`src/rtl/riscv_pkg.sv`:
```
// Shared pipeline definitions: default bus widths, grant encoding and a
// saturating counter helper used by the memory arbiter.
package riscv_pkg;

  localparam int RV_ADDR_W = 8;
  localparam int RV_DATA_W = 32;

  // Grant encoding, also meant for debug and trace logic.
  localparam logic [1:0] GNT_NONE = 2'd0;
  localparam logic [1:0] GNT_IF   = 2'd1;
  localparam logic [1:0] GNT_D    = 2'd2;

  localparam logic [15:0] CNT16_MAX = 16'hFFFF;

  function automatic logic [15:0] sat_inc16(input logic [15:0] v);
    return (v == CNT16_MAX) ? v : v + 16'd1;
  endfunction

endpackage

```
`src/rtl/arb_rport.sv`:
```
// One read-return port: rvalid pipeline bit, data hold register and the
// output mux that shows live RAM data on the valid cycle, held data otherwise.
module arb_rport
  import riscv_pkg::*;
#(
  parameter int DATA_W = RV_DATA_W
) (
  input  logic              clock,
  input  logic              clear,
  input  logic              rd_gnt,
  input  logic [DATA_W-1:0] ram_dout,
  output logic              rvalid,
  output logic [DATA_W-1:0] rdata
);

  logic              rvalid_q, rvalid_d;
  logic [DATA_W-1:0] hold_q, hold_d;

  always_comb begin
    rvalid_d = rd_gnt;
    hold_d   = rvalid_q ? ram_dout : hold_q;
  end

  always_ff @(posedge clock or negedge clear) begin
    if (!clear) begin
      rvalid_q <= 1'b0;
      hold_q   <= '0;
    end else begin
      rvalid_q <= rvalid_d;
      hold_q   <= hold_d;
    end
  end

  assign rvalid = rvalid_q;
  assign rdata  = rvalid_q ? ram_dout : hold_q;

endmodule

```
`src/rtl/mem_arbiter.sv`:
```
// Fetch / load-store arbiter in front of one single-port synchronous RAM.
// Data has strict priority unless ARB_FAIR_EN is defined, which forces fetch
// through after STARVE_MAX consecutive lost conflict cycles.
module mem_arbiter
  import riscv_pkg::*;
#(
  parameter int ADDR_W     = RV_ADDR_W,
  parameter int DATA_W     = RV_DATA_W,
  parameter int STARVE_MAX = 4
) (
  input  logic              clock,
  input  logic              clear,
  input  logic              if_req,
  input  logic [ADDR_W-1:0] if_addr,
  output logic              if_gnt,
  output logic              if_rvalid,
  output logic [DATA_W-1:0] if_rdata,
  input  logic              d_req,
  input  logic              d_we,
  input  logic [ADDR_W-1:0] d_addr,
  input  logic [DATA_W-1:0] d_wdata,
  output logic              d_gnt,
  output logic              d_rvalid,
  output logic [DATA_W-1:0] d_rdata,
  output logic [ADDR_W-1:0] ram_addr,
  output logic [DATA_W-1:0] ram_din,
  output logic              ram_wren,
  input  logic [DATA_W-1:0] ram_dout,
  output logic [15:0]       conflict_cnt
);

  // The starve counter is 3 bits wide, so the threshold must fit in it.
  if (STARVE_MAX < 1 || STARVE_MAX > 7) begin : g_bad_starve_max
    $error("mem_arbiter: STARVE_MAX must be in 1..7");
  end

  logic [1:0]  gnt_sel;
  logic        both_req;
  logic [15:0] conflict_q, conflict_d;

  assign both_req = if_req & d_req;

`ifdef ARB_FAIR_EN
  localparam logic [2:0] STARVE_LIM = 3'(STARVE_MAX);

  logic [2:0] starve_q, starve_d;

  always_comb begin
    gnt_sel = GNT_NONE;
    if (d_req) begin
      gnt_sel = GNT_D;
    end else if (if_req) begin
      gnt_sel = GNT_IF;
    end
    if (both_req && (starve_q == STARVE_LIM)) begin
      gnt_sel = GNT_IF;
    end
  end

  // Counts consecutive conflict cycles that fetch lost to data.
  always_comb begin
    starve_d = starve_q;
    if (!if_req || (gnt_sel == GNT_IF)) begin
      starve_d = 3'd0;
    end else if (both_req && (gnt_sel == GNT_D) && (starve_q != 3'd7)) begin
      starve_d = starve_q + 3'd1;
    end
  end

  always_ff @(posedge clock or negedge clear) begin
    if (!clear) begin
      starve_q <= 3'd0;
    end else begin
      starve_q <= starve_d;
    end
  end
`else
  always_comb begin
    gnt_sel = GNT_NONE;
    if (d_req) begin
      gnt_sel = GNT_D;
    end else if (if_req) begin
      gnt_sel = GNT_IF;
    end
  end
`endif

  assign if_gnt   = (gnt_sel == GNT_IF);
  assign d_gnt    = (gnt_sel == GNT_D);
  assign ram_addr = d_gnt ? d_addr : if_addr;
  assign ram_din  = d_wdata;
  assign ram_wren = d_gnt & d_we;

  always_comb begin
    conflict_d = conflict_q;
    if (both_req) begin
      conflict_d = sat_inc16(conflict_q);
    end
  end

  always_ff @(posedge clock or negedge clear) begin
    if (!clear) begin
      conflict_q <= 16'd0;
    end else begin
      conflict_q <= conflict_d;
    end
  end

  assign conflict_cnt = conflict_q;

  arb_rport #(.DATA_W(DATA_W)) u_if_rport (
    .clock    (clock),
    .clear    (clear),
    .rd_gnt   (if_gnt),
    .ram_dout (ram_dout),
    .rvalid   (if_rvalid),
    .rdata    (if_rdata)
  );

  // Stores complete at the grant edge and never produce a read return.
  arb_rport #(.DATA_W(DATA_W)) u_d_rport (
    .clock    (clock),
    .clear    (clear),
    .rd_gnt   (d_gnt & ~d_we),
    .ram_dout (ram_dout),
    .rvalid   (d_rvalid),
    .rdata    (d_rdata)
  );

endmodule

```
`config.mk`:
```
export PLATFORM = ihp-sg13g2
export DESIGN_NAME = mem_arbiter
export DESIGN_NICKNAME = d
export VERILOG_FILES = /design/src/rtl/riscv_pkg.sv /design/src/rtl/arb_rport.sv /design/src/rtl/mem_arbiter.sv
export SDC_FILE = /design/constraint.sdc
export NUM_CORES = 1
export LEC_CHECK = 0
export ABC_AREA = 1
export BUFFER_PORTS_ARGS = -buffer_cell sg13g2_buf_2
export CAP_MARGIN = 20
export CORE_ASPECT_RATIO = 2
export CORE_MARGIN = 35
export CORE_UTILIZATION = 40
export DETAILED_ROUTE_END_ITERATION = 10
export GPL_TIMING_DRIVEN = 0
export HOLD_SLACK_MARGIN = 0.05
export PLACE_DENSITY = 0.78
export SLEW_MARGIN = 20
export SYNTH_ARGS = -nofsm -noshare
export SYNTH_HDL_FRONTEND = slang
export SYNTH_SLANG_ARGS = --single-unit
```
`constraint.sdc`:
```
create_clock -name clock -period 2.5 [get_ports clock]
set_input_delay 0.5 -clock clock [delete_from_list [all_inputs] [get_ports clock]]
set_output_delay 0.5 -clock clock [all_outputs]
set_load 0.005 [all_outputs]
```
==> summary.txt, run 1 <==
Pwr
  • Maximum vdd drop: 3.600 mV
  • Combinational power share: roughly an eighth
  • Sequential power share: 51.7%
  • Int Power: 3.209 mW
  • NetSw: about 0.71 mW
  • P per Cell Area: approximately 430 nW/um^2
  • Static Leak: between 500 and 600 nW
  • Clock Power Share: 36.0%
  • Sw Share: 18.08%

Setup path
  • Cells along the critical path: nand2_2, nor3_2, nand4_1, nor3_2, nand3_1, nor3_2, nand3_1, buf_4, nand2_2, buf_8, buf_1, nand2_2, nand2_2
  • Setup crit start: conflict_cnt[0]
  • RR Endpoint: conflict_cnt[9]
  • Critical Path RT: 2.68 ns
  • R2R setup slack: a little over 0.3 ns
  • Critical path's largest stage delay: 0.28 ns
  • Worst setup path end: conflict_cnt[9]
  • CP endpoint kind: register
  • Setup CP Type: register to register
  • Slowest CP cell: nand4_1
  • CP max FO: 8
  • Worst-case reg-to-reg path depth: 13
  • Worst r2r src: conflict_cnt[0]
  • Most used cell, CP: nand2_2
  • Crit path launch type: register
  • CP arrival: approximately 2.4 ns

Final layout
  • Multi-input gate area: 2130 um^2
  • Leading cell types in the layout, fill and taps excluded: buf_2 (177), dfrbpq_1 (82), mux2_1 (72), buf_1 (67), inv_1 (25)
  • Commonest non-fill, non-tap cell in the layout: buf_2
  • Antenna cell count: 0
  • Fillcell total: 830
  • Nets: 601
  • Share of cells above drive strength 1: 42.23%
  • Post-Route Utilization: a little under three fifths
  • Synth-to-layout area growth: 39.60%
  • Final cell count without fillers: 528
  • Register area: 4017 um^2

CTS
  • Post CTS Setup Buffer Count: 0
  • Hold Buf Count CTS: 0
  • Number of clock buffers inserted by TritonCTS: 17
  • Htree depth: 4
  • Post-CTS resize count: 0
  • Reg clk slew, reported paths: 0.03 ns
  • Skew-Pair Late Insertion Delay: roughly 0.30 ns
  • CTS root buffer: buf_8
  • CTS tree: built
  • Clock Sinks: about 80
  • Max Buffers Root-to-Sink: 2

Placement
  • Pre-CTS setup slack: about 0.32 ns
  • HPWL after DPL: 17430 um
  • I/O Buffers: 177
  • Placed cells: 497
  • GPL Wtd Cong: 0.6623

Timing
  • Final setup margin: between 0.3 and 0.4 ns
  • Pins Over Slew Limit: 0
  • Slew @ Worst Pin: 0.2849 ns
  • Hold slack: 0.3002 ns
  • Crit path time final: between 2 and 2.5 ns
  • Skew final: 0.01143 ns
  • RSZ-0062 raised after global routing: false
  • Tcrit/Tclk final: 87.57%
  • Worst slew margin: 88.64%
  • Max-fanout violation count: 1
  • Final Hold Viols: 0
  • Fmax: 456.8 MHz
  • Setup TNS: 0 ns
  • Final setup viols: 0

Route
  • Wire length on Metal3: 10240 um
  • Number of remaining DRC errors: 0
  • Wire length on Metal4: 109 um
  • Via count: 2842
  • Total wire length: 20180 um
  • Drt pass-1 iters: 4
  • Drt via density: around 5.4
  • Remaining antenna violation count: 0
  • DRT Metal2 WL: 9837 um
  • DR WL/cell: 38.23 um
  • 1st-iter DRT viols: 135

Min path
  • Worst hold path type: register to register

Logic synthesis
  • Yosys Warn Count: 1
  • Seq/Total Area, Yosys: 61.06%
  • Yosys reg bits: 82
  • Syn_nets: 381
  • Synth cell types: 18
  • Post-Syn Instances: 296
  • Synthesized area per cell: 22.23 um^2
  • Mapped Area: between 6000 and 7000 um^2

Floorplanning
  • Core area: 16030 um^2
  • Full die area: 40390 um^2
  • Die width: 160.7 um
  • IO Count: 210
  • Tap cell count: 0
  • Initial Utilization: approximately two fifths
  • Die span in y: 251.4 um
  • Cell Rows: 47

Global route
  • Largest net degree at the start of global routing: 17
  • Vias in the first global route: 3116
  • Initial antenna violation count: 0
  • Grt total ovfl: 0
  • All-Layer GR Usage: between 6 and 7%
  • First-pass GRT wire length: 27710 um

Run status
  • Violations in the final reports: max-fanout violations
  • Outcome: complete, but fails checks

Run
  • Max Cap Violations: 0
-- logic make-up (layout without fill, tap and decap cells) --
logic type,after synthesis,count (layout),share of synthesized area [%]
XOR/XNOR,7,7,1.544
AND/OR/NAND/NOR,71,71,10.15
flip-flops,82,82,61.06
multiplexers,72,72,19.86
AO/OA/AOI/OAI,6,6,0.8274
buffers and inverters,58,290,6.564
-- routing by layer --
layer   GRT usage, %  part of all wire (%)  up-vias
Metal1             -                     -     1477
Metal2         15.59                    49     1341
Metal3         11.74                    51       24
Metal4             0                  0.54        0
Metal5             0                     0        -
-- through the flow --
step           power [mW]  instance area, um^2
6_report            3.918                 9184
5_1_grt             4.058                 9184
3_3_place_gp        2.506                 8185
3_5_place_dp        2.534                 8359
2_1_floorplan       2.231                 6579
4_1_cts             3.956                 9184
-- cell type report --
type                       count  share of cell area (%)
clock inverter                14                  0.8297
multi-input combinational    156                   23.19
sequential                    82                   43.74
buffer                        46                   3.971
inverter                      12                  0.7309
timing repair buffer         201                   19.38
clock buffer                  17                   8.159
-- synth_stat cells (all sizes together) --
cell type	count	area share (%)
inv	12	1.0
xor2	3	0.66
nand4	1	0.17
dfrbpq	82	61
nor2b	6	0.83
nor3	3	0.74
o21ai	3	0.41
xnor2	4	0.88
a21oi	3	0.41
nor2	7	0.77
buf	46	5.5
mux2	72	20
nand2	37	5.3
nand3	17	2.3
-- how the worst min path moves through the flow --
stage,from,endpoint,slack (ns),cells after the start
global placement,conflict_cnt[3],conflict_cnt[3],0.29,2
CTS,conflict_cnt[3],conflict_cnt[3],0.31,2
finish,conflict_cnt[8],conflict_cnt[8],0.30,2
global route,d_we,u_d_rport.rvalid,0.29,2
detailed placement,conflict_cnt[3],conflict_cnt[3],0.30,2
floorplan,conflict_cnt[3],conflict_cnt[3],0.29,2
-- power by group through the flow --
stage / logic (mW) / registers, mW / clock network [mW]
finish: 0.482 / 2.02 / 1.41
global route: 0.535 / 2.04 / 1.49
CTS: 0.499 / 2.03 / 1.43
detailed placement: 0.494 / 2.04 / 0
global placement: 0.471 / 2.04 / 0
floorplan: 0.204 / 2.03 / 0
-- flip-flops by register name (all words and copies together) (netlist names) --
signal and flops:
conflict_cnt 16, u_d_rport.rvalid 1, u_d_rport.hold_q 32, u_if_rport.hold_q 32, u_if_rport.rvalid 1
-- critical path, delay by kind of cell, from the launching register on --
family / cells / cell delay, ns
buffers and inverters: 3 / 0.42
AND/OR/NAND/NOR: 10 / 1.41
flip-flops: 1 / 0.24
No activity file was read; power rests on OpenSTA's default activity.
==> inputs of run 2 (changes only) <==
RECOVER_POWER = 25   (was unset)
==> summary.txt, run 2 (synthesis results as in run 1) <==
Global route
  • Metal2 Usage GRT: 15.59% (unchanged)
  • Top Usage Layer GRT: Metal2
  • Vias in the first global route: 3116 (unchanged)
  • Metal4 global-route usage: 0% (unchanged)
  • Initial antenna violation count: 0 (unchanged)
  • Largest net degree at the start of global routing: 17 (unchanged)
  • Grt total ovfl: 0 (unchanged)
  • All-Layer GR Usage: 6.736% (unchanged)
  • GR Metal3 Demand/Resource: 11.74% (unchanged)
  • First-pass GRT wire length: 27710 um (unchanged)

Setup path
  • RR Endpoint: conflict_cnt[9]
  • R2R setup slack: 0.31 ns (about the same)
  • Critical Path RT: 2.68 ns (about the same)
  • Worst setup path end: conflict_cnt[9]
  • Setup crit start: conflict_cnt[0]
  • CP arrival: 2.37 ns (about the same)
  • Worst-case reg-to-reg path depth: 13 (unchanged)
  • Setup CP Type: register to register
  • Crit path launch type: register
  • Worst r2r src: conflict_cnt[0]
  • CP max FO: 8 (unchanged)
  • CP endpoint kind: register

Timing
  • Worst slew margin: 88.64% (unchanged)
  • Fmax: 456.5 MHz (about the same)
  • Max-fanout violation count: 1 (unchanged)
  • RSZ-0062 raised after global routing: false
  • Final setup margin: 0.3094 ns (-0.001457 ns)
  • Tcrit/Tclk final: 87.62% (about the same)
  • Setup TNS: 0 ns (unchanged)
  • Skew final: 0.01143 ns (+0.0000008000 ns)
  • Pins Over Slew Limit: 0 (unchanged)
  • Final setup viols: 0 (unchanged)
  • Final Hold Viols: 0 (unchanged)
  • Crit path time final: 2.191 ns (+0.001457 ns)
  • Slew @ Worst Pin: 0.2849 ns (unchanged)

Floorplanning
  • Initial Utilization: 41.04% (unchanged)
  • Core area: 16030 um^2 (unchanged)
  • Die width: 160.7 um (unchanged)
  • IO Count: 210 (unchanged)
  • Tap cell count: 0 (unchanged)
  • Die span in y: 251.4 um (unchanged)
  • Full die area: 40390 um^2 (unchanged)
  • Cell Rows: 47 (unchanged)

CTS
  • Number of clock buffers inserted by TritonCTS: 17 (unchanged)
  • Skew-Pair Late Insertion Delay: 0.30 ns (about the same)
  • Htree depth: 4 (unchanged)
  • Post-CTS resize count: 0 (unchanged)
  • CTS tree: built
  • Clock Sinks: 82 (unchanged)
  • CTS root buffer: buf_8
  • Reg clk slew, reported paths: 0.03 ns (about the same)
  • Max Buffers Root-to-Sink: 2 (unchanged)
  • Hold Buf Count CTS: 0 (unchanged)
  • Post CTS Setup Buffer Count: 0 (unchanged)

Route
  • Drt via density: 5.392 (+0.18%)
  • DR WL/cell: 38.24 um (about the same)
  • Via count: 2847 (+0.18%)
  • DRT Metal2 WL: 9825 um (-0.12%)
  • Drt pass-1 iters: 4 (unchanged)
  • Wire length on Metal3: 10250 um (about the same)
  • Remaining antenna violation count: 0 (unchanged)
  • Total wire length: 20190 um (about the same)
  • Number of remaining DRC errors: 0 (unchanged)
  • Wire length on Metal4: 120 um (+10%)
  • 1st-iter DRT viols: 126 (-6.7%)

Final layout
  • Nets: 601 (unchanged)
  • Final cell count without fillers: 528 (unchanged)
  • Synth-to-layout area growth: 39.55% (about the same)
  • Commonest non-fill, non-tap cell in the layout: buf_2
  • Share of cells above drive strength 1: 41.86% (-0.38 points)
  • Design Area, Final: 9181 um^2 (about the same)
  • Antenna cell count: 0 (unchanged)
  • Leading cell types in the layout, fill and taps excluded: buf_2 (175), dfrbpq_1 (82), mux2_1 (72), buf_1 (69), inv_1 (25)

Pwr
  • Static Leak: 505.7 nW (about the same)
  • P per Cell Area: 426.6 nW/um^2 (about the same)
  • Tot Pwr: 3.917 mW (about the same)
  • Maximum vdd drop: 3.599 mV (about the same)

Placement
  • Post-place instance area: 8359 um^2 (unchanged)
  • Pre-CTS setup slack: 0.3174 ns (unchanged)
  • HPWL after DPL: 17430 um (unchanged)
  • GPL Wtd Cong: 0.6623 (unchanged)
  • I/O Buffers: 177 (unchanged)
  • Placed cells: 497 (unchanged)

Run status
  • Outcome: complete, but fails checks
  • Violations in the final reports: max-fanout violations

Min path
  • Worst hold path type: register to register

Run
  • Max Cap Violations: 0 (unchanged)
run 2: critical path, cell delays in order (launching register included):
cell and delay, ns:
dfrbpq_1 0.24, nand2_2 0.10, nor3_2 0.17, nand4_1 0.28, nor3_2 0.19, nand3_1 0.23, nor3_2 0.15, nand3_1 0.11
buf_4 0.12, nand2_2 0.06, buf_8 0.08, buf_1 0.22, nand2_2 0.09, nand2_2 0.03
run 2: power by group:
part / internal [mW] / switching, mW
combinational: 0.259 / 0.222
sequential: 1.98 / 0.0487
clock: 0.973 / 0.437
run 2: per-stage QoR:
step / hold slack (ns) / util [%]
final: 0.2999 / 57.27
after global routing: 0.2864 / 57.27
after CTS: 0.3053 / 57.29
after detailed placement: 0.2964 / 52.14
after global placement: 0.2882 / 51.05
after floorplan: 0.2859 / -
run 2: worst min-delay path by stage:
stage / cells past startpoint / from / to / slack [ns]
global route: 2 / d_we / u_d_rport.rvalid / 0.29
CTS: 2 / conflict_cnt[3] / conflict_cnt[3] / 0.31
detailed placement: 2 / conflict_cnt[3] / conflict_cnt[3] / 0.30
global placement: 2 / conflict_cnt[3] / conflict_cnt[3] / 0.29
floorplan: 2 / conflict_cnt[3] / conflict_cnt[3] / 0.29
finish: 2 / conflict_cnt[8] / conflict_cnt[8] / 0.30
run 2: final cells by class:
type,count,area (um^2)
clock buffer,17,749.3
timing repair buffer,201,1776
fill,829,6851
sequential,82,4017
clock inverter,14,76.20
inverter,12,67.13
buffer,46,364.7
multi-input combinational,156,2130
run 2: per-layer routing:
metal | part of all wire, % | up-vias
Metal3 | 51 | 26
Metal2 | 49 | 1344
Metal4 | 0.59 | 0
Metal1 | - | 1477
Metal5 | 0 | -
==> inputs of run 3 (changes only) <==
CTS_BUF_LIST = sg13g2_buf_4 sg13g2_buf_8   (was unset)
==> summary.txt, run 3 (synthesis results as in run 1) <==
Route
  • Remaining antenna violation count: 0 (unchanged)
  • Drt via density: 5.375 (-0.32%)
  • 1st-iter DRT viols: 108 (-14%)
  • Number of remaining DRC errors: 0 (unchanged)
  • Via count: 2838 (-0.32%)
  • DR WL/cell: 38.16 um (-0.19%)
  • Drt pass-1 iters: 4 (unchanged)
  • Total wire length: 20150 um (-0.19%)

Setup path
  • Worst r2r src: conflict_cnt[0]
  • Slowest CP cell: nand4_1
  • Most used cell, CP: nand2_2
  • Critical path's largest stage delay: 0.28 ns (about the same)
  • RR Endpoint: conflict_cnt[7]
  • CP arrival: 2.29 ns (-0.08 ns)
  • Critical Path RT: 2.61 ns (-0.07 ns)
  • Worst setup path end: conflict_cnt[7]
  • Setup crit start: conflict_cnt[0]
  • Cells along the critical path: nand2_2, nor3_2, nand4_1, nor3_2, nand3_1, nor3_2, nand3_1, buf_4, nand2_2, buf_8, buf_1, nand2_2, nand2_2
  • CP endpoint kind: register
  • Crit path launch type: register
  • Worst-case reg-to-reg path depth: 13 (unchanged)
  • R2R setup slack: 0.32 ns (about the same)
  • CP max FO: 8 (unchanged)
  • Setup CP Type: register to register

Floorplanning
  • Core area: 16030 um^2 (unchanged)
  • Tap cell count: 0 (unchanged)
  • IO Count: 210 (unchanged)
  • Cell Rows: 47 (unchanged)
  • Die width: 160.7 um (unchanged)
  • Full die area: 40390 um^2 (unchanged)
  • Initial Utilization: 41.04% (unchanged)
  • Die span in y: 251.4 um (unchanged)

Final layout
  • Nets: 601 (unchanged)
  • Synth-to-layout area growth: 33.59%
  • Antenna cell count: 0 (unchanged)
  • Leading cell types in the layout, fill and taps excluded: buf_2 (151), buf_1 (93), dfrbpq_1 (82), mux2_1 (72), inv_1 (25)
  • Final cell count without fillers: 528 (unchanged)
  • Share of cells above drive strength 1: 37.31% (-4.5 points)
  • Commonest non-fill, non-tap cell in the layout: buf_2

CTS
  • Post-CTS resize count: 0 (unchanged)
  • Post CTS Setup Buffer Count: 0 (unchanged)
  • CTS root buffer: buf_8
  • Max Buffers Root-to-Sink: 2 (unchanged)
  • Skew-Pair Late Insertion Delay: 0.23 ns (-0.07 ns)
  • Htree depth: 4 (unchanged)
  • Reg clk slew, reported paths: 0.03 ns (about the same)
  • CTS tree: built
  • Clock Sinks: 82 (unchanged)
  • Number of clock buffers inserted by TritonCTS: 17 (unchanged)
  • Hold Buf Count CTS: 0 (unchanged)

Placement
  • Placed cells: 497 (unchanged)
  • GPL Wtd Cong: 0.6623 (unchanged)
  • I/O Buffers: 177 (unchanged)
  • HPWL after DPL: 17430 um (unchanged)

Global route
  • Vias in the first global route: 3122 (+0.19%)
  • Initial antenna violation count: 0 (unchanged)
  • First-pass GRT wire length: 27620 um (-0.31%)
  • Grt total ovfl: 0 (unchanged)
  • All-Layer GR Usage: 6.688% (-0.049 points)
  • Largest net degree at the start of global routing: 17 (unchanged)

Timing
  • RSZ-0062 raised after global routing: false
  • Skew final: 0.002164 ns (-0.009267 ns)
  • Slew @ Worst Pin: 0.2883 ns (+0.003408 ns)
  • Pins Over Slew Limit: 0 (unchanged)
  • Setup TNS: 0 ns (unchanged)
  • Final Hold Viols: 0 (unchanged)
  • Tcrit/Tclk final: 87.30% (-0.32 points)
  • Max-fanout violation count: 1 (unchanged)
  • Final setup viols: 0 (unchanged)
  • Worst slew margin: 88.50% (-0.14 points)
  • Crit path time final: 2.182 ns (-0.008117 ns)
  • Fmax: 458.2 MHz (+0.37%)

Pwr
  • P per Cell Area: 383.1 nW/um^2 (-10%)
  • Maximum vdd drop: 2.588 mV (-28%)
  • Static Leak: 514.9 nW (+1.8%)

Run status
  • Outcome: complete, but fails checks
  • Violations in the final reports: max-fanout violations

Run
  • Max Cap Violations: 0 (unchanged)

Min path
  • Worst hold path type: register to register
[run 3: changes by cell type in the layout (fill, tap and decap cells not counted)]
cell / before / now
buf_16: 16 / 0
buf_1: 69 / 93
buf_2: 175 / 151
buf_8: 2 / 18
[run 3: power by group]
group	switching (mW)	internal [mW]	total (mW)
sequential	0.0483	1.98	2.02
clock	0.357	0.512	0.869
combinational	0.222	0.252	0.475
[run 3: final cells by class]
class                   instances  area, um^2
clock buffers                  17       401.0
fillers                       875        7243
multi-input cells             156        2130
inverters                      12       67.13
repair buffers                201        1733
clock inverters                14       76.20
flip-flops and latches         82        4017
plain buffers                  46       364.7
[run 3: worst max-delay path: cells and delay by family, from the launching register on]
kind	cells	cell delay, ns
simple gates	10	1.41
flops	1	0.24
buf+inv	3	0.41
[run 3: through the flow]
| stage | area (um^2) | power (mW) | hold WS, ns | util [%] | setup WS [ns] |
|---|---|---|---|---|---|
| floorplan | 6579 | 2.231 | 0.2859 | - | 0.8822 |
| global placement | 8185 | 2.506 | 0.2882 | 51.05 | 0.6503 |
| detailed placement | 8359 | 2.534 | 0.2964 | 52.14 | 0.3174 |
| CTS | 8836 | 3.404 | 0.3059 | 55.12 | 0.3128 |
| global route | 8789 | 3.498 | 0.3175 | 54.82 | 0.06290 |
| finish | 8789 | 3.367 | 0.2992 | 54.82 | 0.3175 |
[run 3: worst min-delay path by stage]
stage                               start         endpoint  slack (ns)  cells after the start
after detailed placement  conflict_cnt[3]  conflict_cnt[3]        0.30                      2
after global placement    conflict_cnt[3]  conflict_cnt[3]        0.29                      2
after floorplan           conflict_cnt[3]  conflict_cnt[3]        0.29                      2
after global routing      conflict_cnt[8]  conflict_cnt[8]        0.32                      2
after CTS                 conflict_cnt[3]  conflict_cnt[3]        0.31                      2
final                     conflict_cnt[3]  conflict_cnt[3]        0.30                      2
[run 3: metal layers]
layer / global-route usage, % / vias up / wire, um
Metal1: - / 1477 / -
Metal2: 15.33 / 1335 / 9744
Metal3: 11.77 / 26 / 10320
Metal4: 0 / 0 / 88
Metal5: 0 / - / 0
